`src/rtl/hazard_ctrl.sv`:
```
// Pipeline hazard controller for the 5-stage RV32 core: stall/flush/forward control plus data-memory wait FSM.
// Latency: stall/flush/forward outputs are combinational; FSM state and stallCount update on posedge clk.
// Backpressure: memory wait freezes all four pipeline registers until memAckM, or forever once timed out (memErr).
// Optional feature: define HAZARD_PERF_CNT_EN to build the saturating stallCount counter (tied to 0 otherwise).
module hazard_ctrl #(
  parameter int TIMEOUT = 16,
  parameter int CNT_W   = 32
) (
  input  logic             clk,
  input  logic             rst,
  input  logic [4:0]       Rs1D,
  input  logic [4:0]       Rs2D,
  input  logic [4:0]       Rs1E,
  input  logic [4:0]       Rs2E,
  input  logic [4:0]       RdE,
  input  logic [4:0]       RdM,
  input  logic [4:0]       RdW,
  input  logic             regWriteM,
  input  logic             regWriteW,
  input  logic [1:0]       resultSrcE,
  input  logic             pcSrcE,
  input  logic             memReqM,
  input  logic             memAckM,
  output logic             stallF,
  output logic             stallD,
  output logic             stallE,
  output logic             stallM,
  output logic             flushD,
  output logic             flushE,
  output logic [1:0]       forwardAE,
  output logic [1:0]       forwardBE,
  output logic             memErr,
  output logic [CNT_W-1:0] stallCount
);

  localparam int WCNT_W = (TIMEOUT > 1) ? $clog2(TIMEOUT) : 1;
  localparam logic [WCNT_W-1:0] WCNT_LAST = WCNT_W'(TIMEOUT - 1);

  typedef enum logic [1:0] {
    S_IDLE = 2'b00,
    S_WAIT = 2'b01,
    S_ERR  = 2'b10
  } state_t;

  state_t            r_state;
  state_t            w_state_nxt;
  logic [WCNT_W-1:0] r_wcnt;
  logic [WCNT_W-1:0] w_wcnt_nxt;
  logic              w_mem_stall;
  logic              w_lw_stall;

  // Memory FSM state and wait counter registers.
  always_ff @(posedge clk or negedge rst) begin
    if (!rst) begin
      r_state <= S_IDLE;
      r_wcnt  <= '0;
    end else begin
      r_state <= w_state_nxt;
      r_wcnt  <= w_wcnt_nxt;
    end
  end

  // Next-state logic and memory stall decode; a dropped request in WAIT still counts toward timeout.
  always_comb begin
    w_state_nxt = r_state;
    w_wcnt_nxt  = r_wcnt;
    w_mem_stall = 1'b0;
    case (r_state)
      S_IDLE: begin
        if (memReqM && !memAckM) begin
          w_state_nxt = S_WAIT;
          w_wcnt_nxt  = '0;
          w_mem_stall = 1'b1;
        end
      end
      S_WAIT: begin
        if (memAckM) begin
          w_state_nxt = S_IDLE;
        end else begin
          w_mem_stall = 1'b1;
          if (r_wcnt == WCNT_LAST) begin
            w_state_nxt = S_ERR;
          end else begin
            w_wcnt_nxt = r_wcnt + WCNT_W'(1);
          end
        end
      end
      S_ERR: begin
        w_mem_stall = 1'b1;
      end
      default: begin
        w_state_nxt = S_IDLE;
      end
    endcase
  end

  assign memErr     = (r_state == S_ERR);
  assign w_lw_stall = (resultSrcE == 2'b01) && (RdE != 5'd0) && ((RdE == Rs1D) || (RdE == Rs2D));

  // Stall/flush priority: reset clears, memory freeze, taken branch squashes, then load-use bubble.
  always_comb begin
    stallF = 1'b0;
    stallD = 1'b0;
    stallE = 1'b0;
    stallM = 1'b0;
    flushD = 1'b0;
    flushE = 1'b0;
    if (!rst) begin
      flushD = 1'b1;
      flushE = 1'b1;
    end else if (w_mem_stall) begin
      stallF = 1'b1;
      stallD = 1'b1;
      stallE = 1'b1;
      stallM = 1'b1;
    end else if (pcSrcE) begin
      flushD = 1'b1;
      flushE = 1'b1;
    end else if (w_lw_stall) begin
      stallF = 1'b1;
      stallD = 1'b1;
      flushE = 1'b1;
    end
  end

  // EX operand forwarding, MEM result preferred over WB; forced to the register file during reset.
  always_comb begin
    forwardAE = 2'b00;
    forwardBE = 2'b00;
    if (rst) begin
      if (regWriteM && (RdM != 5'd0) && (RdM == Rs1E))      forwardAE = 2'b10;
      else if (regWriteW && (RdW != 5'd0) && (RdW == Rs1E)) forwardAE = 2'b01;
      if (regWriteM && (RdM != 5'd0) && (RdM == Rs2E))      forwardBE = 2'b10;
      else if (regWriteW && (RdW != 5'd0) && (RdW == Rs2E)) forwardBE = 2'b01;
    end
  end

`ifdef HAZARD_PERF_CNT_EN
  logic [CNT_W-1:0] r_stall_cnt;

  // Count fetch-stall cycles, holding at all-ones instead of wrapping.
  always_ff @(posedge clk or negedge rst) begin
    if (!rst) begin
      r_stall_cnt <= '0;
    end else if (stallF && (r_stall_cnt != {CNT_W{1'b1}})) begin
      r_stall_cnt <= r_stall_cnt + CNT_W'(1);
    end
  end

  assign stallCount = r_stall_cnt;
`else
  assign stallCount = '0;
`endif

endmodule

```
`config.mk`:
```
export PLATFORM = ihp-sg13g2
export DESIGN_NAME = hazard_ctrl
export DESIGN_NICKNAME = d
export VERILOG_FILES = /design/src/rtl/hazard_ctrl.sv
export SDC_FILE = /design/constraint.sdc
export NUM_CORES = 1
export LEC_CHECK = 0
export BUFFER_PORTS_ARGS = -buffer_cell sg13g2_buf_1
export CAP_MARGIN = 10
export CORE_UTILIZATION = 41
export CTS_CLUSTER_SIZE = 6
export DETAILED_ROUTE_END_ITERATION = 16
export PLACE_DENSITY = 0.94
export SLEW_MARGIN = 30
export SYNTH_ARGS = -nofsm -noshare
export SYNTH_HDL_FRONTEND = slang
export SYNTH_SLANG_ARGS = --single-unit
```
`constraint.sdc`:
```
create_clock -name clk -period 1.4 [get_ports clk]
set_clock_uncertainty 0.15 [all_clocks]
set_input_delay 0.21 -clock clk [delete_from_list [all_inputs] [get_ports clk]]
set_output_delay 0.21 -clock clk [all_outputs]
set_load 0.05 [all_outputs]
```
-- Yosys cells after proc, flatten, opt, wreduce, memory -nomap -nowiden
Index checks and enable logic that the tools add are counted.
- bits in registers: 6
- input port bits: 44
- output and inout port bits: 43
- word-level logic and storage cells: 65
- $add $sub $neg: 1
- equal/unequal tests: 14
- mux-type cells: 29
- bitwise operators: 1
- reductions and logical operators: 18
- operators with widths (cell ; number):
    $eq A5 B5 Y1 ; 6
    $mux W1 ; 16
    $reduce_bool A5 Y1 ; 3
    $mux W2 ; 7
    $mux W4 ; 3
    $logic_and A1 B1 Y1 ; 9
    $pmux W4 S2 ; 1
    $ne A2 B2 Y1 const B ; 3
    $pmux W2 S3 ; 1
    $add A4 B1 Y4 const B ; 1
    $eq A2 B1 Y1 const B ; 2
    $eq A4 B4 Y1 const B ; 1
    $reduce_and A4 Y1 ; 1
    $ne A3 B3 Y1 const B ; 1
    $pmux W1 S3 ; 1
    $reduce_and A3 Y1 ; 1
    $eq A2 B2 Y1 const B ; 1
    $logic_not A2 Y1 ; 1
    $reduce_bool A2 Y1 ; 1
    $logic_not A1 Y1 ; 1
    $logic_or A1 B1 Y1 ; 1
    $not A1 Y1 ; 1

-- Depth between registers and ports, before layout
Gate-level depths: netlist of the first run.
- depth in word-level cells: 7
- mapped depth: 5
- mapped depth without buffers: 4

-- Least setup slack after synthesis of the first run
OpenSTA, ideal clock, no wires.
- path type: register -> output
- from: register r_state[1]
- to: output port stallF
- arrival: 1.356 ns
- data required time: 1.040 ns
- path slack: -0.316 ns
- stages on the path, launching flop included: 6
- buffers on the path: 1
- cell sequence: dfrbpq_1 nor2b_1 a21oi_1 nand2b_1 o21ai_1 buf_1
- word-level cells in the longest chain between the ends: 4
- elaborated cells between the ends (all ways): 6
- classes of those cells: eq/ne (2); mux (3); reduce/logical (1)
- RTL lines (item ; RTL line ; RTL):
    from (decl) ; 45 ; state_t r_state;
    from (signal assigned) ; 58 ; r_state <= w_state_nxt;
    $eq A2 B2 Y1 ; -- ;
    net memErr ; 32 ; output logic memErr,
    $pmux W1 S3 ; 68 ; case (r_state)
    $mux W1 ; 111 ; end else if (w_mem_stall) begin
    $mux W1 ; 108 ; if (!rst) begin
    to (decl) ; 24 ; output logic stallF,
The timed path passes the listed nets, and every way through them passes these cells.

-- Worst setup path after layout of the first run
- from: input port RdM[3]
- to: output port forwardAE[1]
- word-level cells in the longest chain between the ends: 5
- elaborated cells between the ends (all ways): 6
- classes of those cells: eq/ne (1); mux (2); reduce/logical (3)
- RTL lines (item ; RTL line ; RTL):
    from (decl) ; 16 ; input logic [4:0] RdM,
    $reduce_bool A5 Y1 ; 131 ; if (regWriteM && (RdM != 5'd0) && (RdM == Rs1E)) forwardAE = 2'b10;
    $logic_and A1 B1 Y1 ; 131 ;
    $logic_and A1 B1 Y1 * ; 131 ;
    $mux W2 * ; 131 ;
    $mux W2 * ; 130 ; if (rst) begin
    to (decl) ; 30 ; output logic [1:0] forwardAE,
Every way passes the cells marked *; elsewhere a longest branch is shown, timed or not.

==> results of run 1 <==
[synthesized netlist by cell type, drive strengths merged]
| library cell | count | area share, % |
|---|---|---|
| a21o | 2 | 1.6 |
| a21oi | 4 | 2.3 |
| a221oi | 1 | 0.91 |
| a22oi | 1 | 0.68 |
| and2 | 4 | 2.3 |
| and3 | 1 | 0.80 |
| buf | 34 | 16 |
| dfrbpq | 6 | 19 |
| inv | 8 | 3.1 |
| nand2 | 2 | 0.91 |
| nand2b | 6 | 3.4 |
| nand3 | 6 | 3.4 |
| nand4 | 1 | 0.69 |
| nor2 | 4 | 1.8 |
| nor2b | 2 | 1.1 |
| nor3 | 7 | 4.0 |
| nor4 | 5 | 3.4 |
| o21ai | 8 | 4.6 |
| or2 | 2 | 1.1 |
| or3 | 1 | 0.91 |
| or4 | 1 | 0.91 |
| tielo | 1 | 0.46 |
| xnor2 | 10 | 9.1 |
| xor2 | 20 | 18 |
[layout make-up]
type | instances | area share (%)
clock buffers | 3 | 1.24
inverters | 8 | 2.23
multi-input cells | 88 | 47.5
flip-flops and latches | 6 | 13.4
tie cells | 32 | 10.6
repair buffers | 57 | 25.1
[state kept, by name, summed over array words and instances (netlist names)]
signal and count:
r_wcnt 4, r_state 2
[cell families (layout without fill, tap and decap cells)]
logic type	count (synthesis)	after routing	synth area share (%)
AND/OR/NAND/NOR	42	42	24.9
buffers and inverters	42	68	18.6
XOR/XNOR	30	30	27.4
AO/OA/AOI/OAI	16	16	10.1
flip-flops	6	6	18.5
other	1	32	0.457
[metrics by stage]
| step | TNS, ns | cells | power (µW) | cell area (µm²) |
|---|---|---|---|---|
| 2_1_floorplan | -0.168 | 168 | 480 | 1830 |
| 3_3_place_gp | 0 | 190 | 532 | 2090 |
| 3_5_place_dp | -0.0194 | 190 | 540 | 2090 |
| 4_1_cts | 0 | 193 | 622 | 2130 |
| 5_1_grt | -0.0401 | 194 | 674 | 2190 |
| 6_report | 0 | 194 | 635 | 2190 |
[metal layers]
metal	up-vias	global-route usage [%]	part of all wire, %
Metal3	29	9.02	40
Metal1	509	-	-
Metal5	-	0	0
Metal4	0	0.106	3.2
Metal2	372	17.8	57
[critical path: stages]
cell	delay, ns
sg13g2_buf_1	0.10
sg13g2_xnor2_1	0.11
sg13g2_nand3_1	0.14
sg13g2_nor4_2	0.20
sg13g2_and2_1	0.15
sg13g2_buf_8	0.09
[power groups by stage]
stage / clock network [µW] / logic, µW / registers (µW)
global route: 95.0 / 299 / 279
global placement: 0 / 253 / 279
finish: 81.6 / 275 / 278
detailed placement: 0 / 260 / 280
CTS: 82.5 / 261 / 278
floorplan: 0 / 203 / 277
[how the worst max path moves through the flow]
stage	endpoint	slack, ns	depth (start not counted)
2_1_floorplan	stallF	-0.17	5
6_report	forwardAE[1]	0.02	6
3_5_place_dp	forwardBE[1]	-0.02	6
5_1_grt	forwardAE[1]	-0.02	6
3_3_place_gp	forwardBE[1]	0.003	6
4_1_cts	stallF	0.01	6
[what timing repair did]
item	4_1_cts	5_1_grt
resized for setup	1	9
pin swaps	0	7
setup buffers	0	1
setup endpoints to repair	1	10
==> impl_table.tex, run 1 <==
\begin{tabular}{lr}
\hline
Metric & Value \\
\hline
\multicolumn{2}{l}{\textbf{Setup path}} \\
Maximum fanout encountered on the critical timing path & 3 \\
Startpoint type of the worst setup path & input port \\
Setup CP Type & input port to output port \\
Critical Path RT & 1.04 ns \\
Reg-to-reg endpoint & r\_wcnt[2] \\
Critical path capture point type & output port \\
CP arrival & 1.02 ns \\
Launch point of the worst path & RdM[3] \\
Count of cells along the worst register-to-register path & 4 \\
Register-to-register path setup slack & 0.29 ns \\
Origin of the critical flop-to-flop path & r\_state[0] \\
\multicolumn{2}{l}{\textbf{Worst hold path}} \\
Hold wc startpoint & r\_wcnt[3] \\
Hold path cells & 2 \\
Class of the tightest hold or removal check & flip-flop to flip-flop \\
Endpoint, Worst Hold & r\_wcnt[3] \\
\multicolumn{2}{l}{\textbf{Clock tree}} \\
TritonCTS clock tree & built \\
Number of clock sinks & 6 \\
Buffer cell driving the clock tree root & sg13g2\_buf\_2 \\
Count of H-tree levels built during CTS & 1 \\
Worst skew pair latency & 0.14 ns \\
Hold\_buf cts & 0 \\
Number of buffers on the longest clock path & 2 \\
TritonCTS buffer count & 3 \\
Clock slew seen by the registers of the worst setup and hold paths & 0.04 ns \\
\multicolumn{2}{l}{\textbf{Drt}} \\
DR iter-0 viols & 60 \\
Total DRC errors in the routed layout & 0 \\
Final antenna-violating net count & 0 \\
Routed Metal4 length & 142 µm \\
Metal2 layer wirelength in the final routing & 2530 µm \\
Routed WL & 4450 µm \\
Vias per cell & 4.69 \\
Amount of wire on Metal3 after detailed routing & 1780 µm \\
DR vias & 910 \\
First-pass iteration count of the detailed router & 4 \\
Wire length per cell & 22.9 µm \\
\multicolumn{2}{l}{\textbf{STA}} \\
Count of pins over their slew limit & 0 \\
Period utilisation layout & 98.4\% \\
Pins over their fanout limit & 0 \\
Relative slew slack & 87.5\% \\
Final setup violation count & 0 \\
RSZ-0062 raised after global routing & yes \\
Max Clock Freq & 726 MHz \\
Count of final hold-check violations & 0 \\
Final worst hold slack & 0.174 ns \\
Transition time at the pin with the least slew margin & 0.313 ns \\
Post-route minimum period & 1.38 ns \\
Final setup margin & 0.0228 ns \\
\multicolumn{2}{l}{\textbf{Place}} \\
Global placer's final weighted congestion & 0.580 \\
Port buffer count & 54 \\
Worst slack at placement & -0.0194 ns \\
Half-perimeter wire length after placement & 3960 µm \\
\multicolumn{2}{l}{\textbf{Pwr}} \\
Worst-case vdd ir drop & 1.06 mV \\
Internal cell power & 394 µW \\
Sequential Power Share & 43.8\% \\
Power per standard cell area & 289 nW/µm² \\
Reported leakage power & 0.107 µW \\
Part of the power in combinational logic & 43.4\% \\
Net switching power & 240 µW \\
Fraction of power spent switching nets & 37.8\% \\
Clk network pwr share & 12.9\% \\
\multicolumn{2}{l}{\textbf{Die}} \\
Y dimension of the die & 97.2 µm \\
Std-Cell Rows & 16 \\
Core Area & 3740 µm² \\
Number of ports placed on the die boundary & 87 \\
Tap cell instance count & 0 \\
Die X-Extent & 97.2 µm \\
Die Area & 9450 µm² \\
Initial Util & 42.4\% \\
\multicolumn{2}{l}{\textbf{Global route}} \\
Maximum number of pins on one net before global-route repair & 7 \\
Grt ovf & 0 \\
Total routing usage reported by global routing & 6.44\% \\
Initial antenna violation count & 0 \\
First-pass GRT wire length & 6550 µm \\
Vias in the first global route & 985 \\
\multicolumn{2}{l}{\textbf{Outcome}} \\
Outcome & complete, no violations \\
\multicolumn{2}{l}{\textbf{Synth}} \\
Instance count of the mapped netlist & 137 \\
Cell area after technology mapping & 1590 µm² \\
Sequential element share of the synthesized area & 18.5\% \\
Count of synthesis-stage warnings from yosys & 1 \\
Netlist cell types & 25 \\
Number of synthesized register bits & 6 \\
Average cell area after synthesis & 11.6 µm² \\
\multicolumn{2}{l}{\textbf{Final layout}} \\
Commonest non-fill, non-tap cell in the layout & sg13g2\_buf\_1 \\
Area growth from synthesis to layout & 38.2\% \\
Sequential cell area & 294 µm² \\
Layout cell share with drive strength beyond 1 & 12.4\% \\
Utilization of the core after routing & 58.6\% \\
Filler instances & 223 \\
ANT cells & 0 \\
Nets & 240 \\
Area taken by multi-input logic gates & 1040 µm² \\
Most used cells in the layout excluding fill and tap cells & 46 x sg13g2\_buf\_1, 32 x sg13g2\_tielo, 20 x sg13g2\_xor2\_1, 10 x sg13g2\_xnor2\_1 \\
\multicolumn{2}{l}{\textbf{Run}} \\
Max-cap check violation count & 0 \\
\hline
\end{tabular}
(Power assumes the default switching activity.)
==> inputs of run 2 (changes only) <==
Settings changed: ABC_AREA set to 1, ABC_CLOCK_PERIOD_IN_PS set to 1400, CORE_UTILIZATION 41 to 42.
==> run 2 against run 1 <==
- first-iteration DRC count down 77%
- clock power barely moved
- die area is 0.69% higher
- total power is 14% higher
- final area grew 1.6%
- sequential cell count is the same
- register-to-register slack gained 0.10 ns
- largest power group is now combinational logic
- non-clock buffer count shrank 2
==> impl_table.tex, run 2 <==
\begin{tabular}{lr}
\hline
Metric & Value \\
\hline
\multicolumn{2}{l}{\textbf{Outcome}} \\
Outcome & complete, no violations \\
\multicolumn{2}{l}{\textbf{Setup path}} \\
Launch point of the worst path & r\_state[1] \\
Slowest stage cell on the critical path & sg13g2\_dfrbpq\_1 \\
Startpoint type of the worst setup path & flip-flop \\
Slowest Stage Delay on Critical Path & 0.19 ns \\
Count of cells along the worst register-to-register path & 7 \\
Library cell appearing most often on the critical path & sg13g2\_nand2\_2 \\
Critical Path RT & 1.04 ns \\
Crit-path cells & inv\_4 > nand2\_1 > a21oi\_1 > nand2\_2 > inv\_2 > nor2\_2 > inv\_1 > nand2\_2 > buf\_8 \\
Reg-to-reg endpoint & r\_wcnt[1] \\
Register-to-register path setup slack & 0.39 ns \\
Buffers plus inverters on the worst setup path & 4 \\
Critical path capture point type & output port \\
Maximum fanout encountered on the critical timing path & 6 \\
Family with the most delay on the worst path & buffers and inverters \\
Setup CP Type & flip-flop to output port \\
Origin of the critical flop-to-flop path & r\_wcnt[0] \\
CP arrival & 0.95 ns \\
\multicolumn{2}{l}{\textbf{Synth}} \\
Cells taking the most area after synthesis & sg13g2\_dfrbpq\_1 18\%, sg13g2\_xnor2\_1 16\%, sg13g2\_buf\_1 15\% \\
Number of synthesized register bits & 6 \\
Area share of the largest cell type after synthesis & 17.9\% \\
Netlist cell types & 21 \\
Cell area after technology mapping & 1640 µm² \\
Count of synthesis-stage warnings from yosys & 1 \\
Most frequently used flop master after synthesis & sg13g2\_dfrbpq\_1 \\
Library cell with the highest instance count after synthesis & sg13g2\_buf\_1 \\
Area leader, netlist & sg13g2\_dfrbpq\_1 \\
Average cell area after synthesis & 10.8 µm² \\
Sequential element share of the synthesized area & 17.9\% \\
Commonest cells in the synthesized netlist & 34 x sg13g2\_buf\_1, 20 x sg13g2\_nand2\_1, 18 x sg13g2\_xnor2\_1 \\
Instance count of the mapped netlist & 152 \\
\multicolumn{2}{l}{\textbf{Final layout}} \\
Area growth from synthesis to layout & 35.5\% \\
Sequential cell area & 294 µm² \\
Registers with the highest flip-flop counts & r\_wcnt (4), r\_state (2) \\
ANT cells & 0 \\
Register ranked first by flip-flop count & r\_wcnt \\
Most used cells in the layout excluding fill and tap cells & 45 x sg13g2\_buf\_1, 32 x sg13g2\_tielo, 18 x sg13g2\_nand2\_1, 18 x sg13g2\_xnor2\_1 \\
Nets & 253 \\
Area taken by multi-input logic gates & 1050 µm² \\
Final instance count without filler cells & 207 \\
Filler instances & 229 \\
Max reg flops & 4 \\
Area of all placed cells without fillers & 2230 µm² \\
Commonest non-fill, non-tap cell in the layout & sg13g2\_buf\_1 \\
Layout cell share with drive strength beyond 1 & 12.6\% \\
\multicolumn{2}{l}{\textbf{Worst hold path}} \\
Class of the tightest hold or removal check & input port to asynchronous set/reset pin \\
\multicolumn{2}{l}{\textbf{Clock tree}} \\
Number of clock sinks & 6 \\
TritonCTS clock tree & built \\
Worst skew pair latency & 0.15 ns \\
Clock slew seen by the registers of the worst setup and hold paths & 0.04 ns \\
Buffer cell driving the clock tree root & sg13g2\_buf\_2 \\
Hold\_buf cts & 0 \\
Count of H-tree levels built during CTS & 1 \\
TritonCTS buffer count & 3 \\
Number of buffers on the longest clock path & 2 \\
\multicolumn{2}{l}{\textbf{Global route}} \\
Global-route layer with the greatest usage & Metal2 \\
Metal3 global-route usage & 9.21\% \\
Total routing usage reported by global routing & 6.11\% \\
Maximum number of pins on one net before global-route repair & 7 \\
Vias in the first global route & 932 \\
Initial antenna violation count & 0 \\
Global-route track usage on Metal4 & 0\% \\
First-pass GRT wire length & 6150 µm \\
Grt ovf & 0 \\
Global routing usage on Metal2 & 16.1\% \\
\multicolumn{2}{l}{\textbf{Pwr}} \\
Power per standard cell area & 325 nW/µm² \\
Reported leakage power & 0.106 µW \\
Final Power & 724 µW \\
Worst-case vdd ir drop & 1.37 mV \\
\multicolumn{2}{l}{\textbf{Die}} \\
Core Area & 3740 µm² \\
Std-Cell Rows & 16 \\
Y dimension of the die & 97.6 µm \\
Tap cell instance count & 0 \\
Die Area & 9520 µm² \\
Die X-Extent & 97.6 µm \\
Number of ports placed on the die boundary & 87 \\
Initial Util & 43.9\% \\
\multicolumn{2}{l}{\textbf{STA}} \\
Post-route minimum period & 1.31 ns \\
Sum of negative setup slack & 0 ns \\
Pins over their fanout limit & 0 \\
RSZ-0062 raised after global routing & no \\
Final setup margin & 0.0913 ns \\
Count of final hold-check violations & 0 \\
Period utilisation layout & 93.5\% \\
Max Clock Freq & 764 MHz \\
Final setup violation count & 0 \\
Count of pins over their slew limit & 0 \\
Relative slew slack & 91.3\% \\
Transition time at the pin with the least slew margin & 0.219 ns \\
\multicolumn{2}{l}{\textbf{Run}} \\
Max-cap check violation count & 0 \\
\multicolumn{2}{l}{\textbf{Place}} \\
Half-perimeter wire length after placement & 4040 µm \\
Worst slack at placement & 0.0899 ns \\
Global placer's final weighted congestion & 0.585 \\
Total placed cells including tap cells & 204 \\
Cell area after placement & 2190 µm² \\
Port buffer count & 54 \\
\multicolumn{2}{l}{\textbf{Drt}} \\
Final antenna-violating net count & 0 \\
DR iter-0 viols & 14 \\
Total DRC errors in the routed layout & 0 \\
First-pass iteration count of the detailed router & 4 \\
Vias per cell & 4.38 \\
Routed WL & 4320 µm \\
DR vias & 906 \\
Wire length per cell & 20.9 µm \\
\hline
\end{tabular}
run 2: cells by family after synthesis:
kind of cell,count (synthesis),share of synthesized area (%)
simple gates,64,33.1
buf+inv,44,18.7
xor+xnor,28,24.7
compound gates,9,5.19
flops,6,17.9
other cells,1,0.442
run 2: power by group:
group	switching [µW]	internal (µW)
clock	39.4	42.1
sequential	22.4	291
combinational	216	113
total	278	446
run 2: cell type report:
cell class / instances / share of cell area, %
multi-input cells: 101 / 47.1
repair buffers: 55 / 25.2
flip-flops and latches: 6 / 13.2
tie cells: 32 / 10.4
inverters: 10 / 2.77
clock buffers: 3 / 1.22
run 2: timing repair:
| action | in CTS | in global routing |
|---|---|---|
| resized for setup | 0 | 2 |
| setup buffers | 0 | 0 |
| endpoints found under the setup margin | 0 | 3 |
run 2: through the flow:
step | utilization (%) | hold WS [ns]
floorplan | - | 0.121
CTS | 59.3 | 0.150
global route | 59.5 | 0.153
finish | 59.5 | 0.145
detailed placement | 58.6 | 0.144
global placement | 58.6 | 0.131
run 2: worst max-delay path by stage:
stage	depth (start not counted)	slack, ns	endpoint
after global placement	7	0.12	forwardBE[1]
after CTS	9	0.07	flushE
after global routing	9	0.001	stallF
after floorplan	8	0.05	stallF
final	9	0.09	flushE
after detailed placement	10	0.09	flushE
run 2: worst reg2reg max path, delay by kind of cell (launching register included):
| family | cells | stage delay [ns] |
|---|---|---|
| and+or+nand+nor | 7 | 0.51 |
| DFF | 1 | 0.22 |
run 2: routing by layer:
layer | part of all wire (%) | routed length, µm | vias to the layer above
Metal1 | - | - | 527
Metal4 | 0.51 | 22 | 0
Metal3 | 41 | 1770 | 8
Metal2 | 59 | 2530 | 371
Metal5 | 0 | 0 | -
==> inputs of run 3 (changes only) <==
Settings changed: CELL_PAD_IN_SITES_DETAIL_PLACEMENT set to 1, CELL_PAD_IN_SITES_GLOBAL_PLACEMENT set to 2, CORE_UTILIZATION 42 to 20, PLACE_DENSITY 0.94 to 0.92.
==> run 3 against run 2 <==
- critical path depth is 2 lower
- total power grew 5.2%
- die area up 66%
- routed wire length increased by 10%
- hold slack got worse by 0.00052 ns
- register-to-register slack gained 0.02 ns
- first-iteration DRC count rose by 71%
==> impl_table.tex, run 3 (synthesis results as in run 2) <==
\begin{tabular}{lr}
\hline
Metric & Value \\
\hline
\multicolumn{2}{l}{\textbf{Outcome}} \\
Outcome & complete, no violations \\
\multicolumn{2}{l}{\textbf{Die}} \\
Std-Cell Rows & 23 \\
Y dimension of the die & 126 µm \\
Number of ports placed on the die boundary & 87 \\
Core Area & 7850 µm² \\
Die X-Extent & 126 µm \\
Initial Util & 21.0\% \\
Die Area & 15800 µm² \\
Tap cell instance count & 0 \\
\multicolumn{2}{l}{\textbf{Clock tree}} \\
Count of H-tree levels built during CTS & 1 \\
Buffer cell driving the clock tree root & sg13g2\_buf\_4 \\
Worst skew pair latency & 0.16 ns \\
TritonCTS buffer count & 3 \\
TritonCTS clock tree & built \\
Clock slew seen by the registers of the worst setup and hold paths & 0.03 ns \\
Number of clock sinks & 6 \\
Setup bufs post-CTS & 0 \\
Number of buffers on the longest clock path & 2 \\
Hold\_buf cts & 0 \\
\multicolumn{2}{l}{\textbf{Global route}} \\
Total routing usage reported by global routing & 4.09\% \\
First-pass GRT wire length & 7140 µm \\
Maximum number of pins on one net before global-route repair & 7 \\
Vias in the first global route & 1053 \\
Grt ovf & 0 \\
Initial antenna violation count & 0 \\
\multicolumn{2}{l}{\textbf{Setup path}} \\
Setup CP Type & input port to output port \\
Maximum fanout encountered on the critical timing path & 3 \\
Slowest Stage Delay on Critical Path & 0.12 ns \\
Critical Path RT & 1.04 ns \\
Critical path capture point type & output port \\
Slowest stage cell on the critical path & sg13g2\_nand2b\_1 \\
CP arrival & 0.94 ns \\
Startpoint type of the worst setup path & input port \\
Crit-path cells & buf\_1 > xnor2\_1 > nand2\_1 > nor3\_1 > nand2b\_1 > nor2b\_1 > buf\_8 \\
\multicolumn{2}{l}{\textbf{Place}} \\
Worst slack at placement & 0.0419 ns \\
Port buffer count & 54 \\
Half-perimeter wire length after placement & 4490 µm \\
Global placer's final weighted congestion & 0.534 \\
\multicolumn{2}{l}{\textbf{STA}} \\
Count of pins over their slew limit & 0 \\
RSZ-0062 raised after global routing & no \\
Final setup margin & 0.101 ns \\
Pins over their fanout limit & 0 \\
Transition time at the pin with the least slew margin & 0.218 ns \\
Relative slew slack & 91.3\% \\
Period utilisation layout & 92.8\% \\
Final setup violation count & 0 \\
Count of final hold-check violations & 0 \\
Post-route minimum period & 1.30 ns \\
Max Clock Freq & 770 MHz \\
Sum of negative setup slack & 0 ns \\
\multicolumn{2}{l}{\textbf{Drt}} \\
Total DRC errors in the routed layout & 0 \\
Routed WL & 4760 µm \\
DR vias & 896 \\
DR iter-0 viols & 24 \\
Vias per cell & 4.31 \\
First-pass iteration count of the detailed router & 4 \\
Wire length per cell & 22.9 µm \\
Final antenna-violating net count & 0 \\
\multicolumn{2}{l}{\textbf{Final layout}} \\
Sequential cell area & 296 µm² \\
Nets & 254 \\
Registers with the highest flip-flop counts & r\_wcnt (4), r\_state (2) \\
Area taken by multi-input logic gates & 1050 µm² \\
ANT cells & 0 \\
Area growth from synthesis to layout & 37.3\% \\
Max reg flops & 4 \\
Filler instances & 640 \\
Most used cells in the layout excluding fill and tap cells & 46 x sg13g2\_buf\_1, 32 x sg13g2\_tielo, 18 x sg13g2\_xnor2\_1, 17 x sg13g2\_nand2\_1 \\
Commonest non-fill, non-tap cell in the layout & sg13g2\_buf\_1 \\
Register ranked first by flip-flop count & r\_wcnt \\
Layout cell share with drive strength beyond 1 & 13.5\% \\
\multicolumn{2}{l}{\textbf{Worst hold path}} \\
Class of the tightest hold or removal check & flip-flop to flip-flop \\
\multicolumn{2}{l}{\textbf{Run}} \\
Max-cap check violation count & 0 \\
\multicolumn{2}{l}{\textbf{Pwr}} \\
Worst-case vdd ir drop & 2.08 mV \\
Power per standard cell area & 338 nW/µm² \\
Reported leakage power & 0.337 µW \\
\hline
\end{tabular}
run 3: cell types whose count changed in the layout (fill, tap and decap cells not counted), sizes merged:
cell | previous run | this run
buf | 58 | 59
run 3: what timing repair did:
| item | 4_1_cts | 5_1_grt |
|---|---|---|
| hold endpoints to repair | 0 | 0 |
| endpoints found under the setup margin | 0 | 4 |
| gates resized for setup | 0 | 4 |
run 3: path summary, 6_finish.rpt:
path	end	slack, ns	start	cells after the start
hold / removal	r_wcnt[1]	0.14	r_wcnt[1]	2
hold reg to reg	r_wcnt[1]	0.14	r_wcnt[1]	2
setup reg to reg	r_wcnt[2]	0.41	r_wcnt[0]	7
min in group asynchronous	r_wcnt[3]	0.23	rst	2
setup / recovery	forwardBE[0]	0.10	RdM[1]	7
max in group asynchronous	r_state[1]	0.80	rst	2
run 3: area by class of cell:
cell class / count / share of cell area (%)
clock buffer: 3 / 1.93
inverter: 10 / 2.73
multi-input combinational: 101 / 46.7
sequential: 6 / 13.1
tie: 32 / 10.3
timing repair buffer: 56 / 25.2
run 3: routing by layer:
metal	vias up	global-route usage, %	share of wire (%)	wire [µm]
Metal5	-	0	0	0
Metal4	0	0	0.38	18
Metal3	3	5.69	38	1810
Metal2	364	11.4	62	2940
Metal1	529	-	-	-
run 3: stage by stage:
stage / total power (µW) / utilization (%) / area [µm²] / hold WS [ns] / cells
after floorplan: 551 / - / 1880 / 0.121 / 183
after global routing: 810 / 28.8 / 2260 / 0.162 / 208
after CTS: 764 / 28.6 / 2240 / 0.147 / 208
after detailed placement: 644 / 28.1 / 2200 / 0.139 / 205
final: 762 / 28.8 / 2260 / 0.144 / 208
after global placement: 637 / 28.1 / 2200 / 0.132 / 205
run 3: power by group:
| part | total (µW) | switching (µW) | internal (µW) |
|---|---|---|---|
| Clock | 118 | 39.3 | 77.9 |
| Combinational | 329 | 215 | 114 |
| Sequential | 316 | 22.9 | 293 |
| Total | 762 | 277 | 485 |
run 3: critical path, delay by kind of cell:
| kind | cells | cell delay, ns |
|---|---|---|
| buf+inv | 2 | 0.19 |
| xor+xnor | 1 | 0.11 |
| simple gates | 4 | 0.42 |
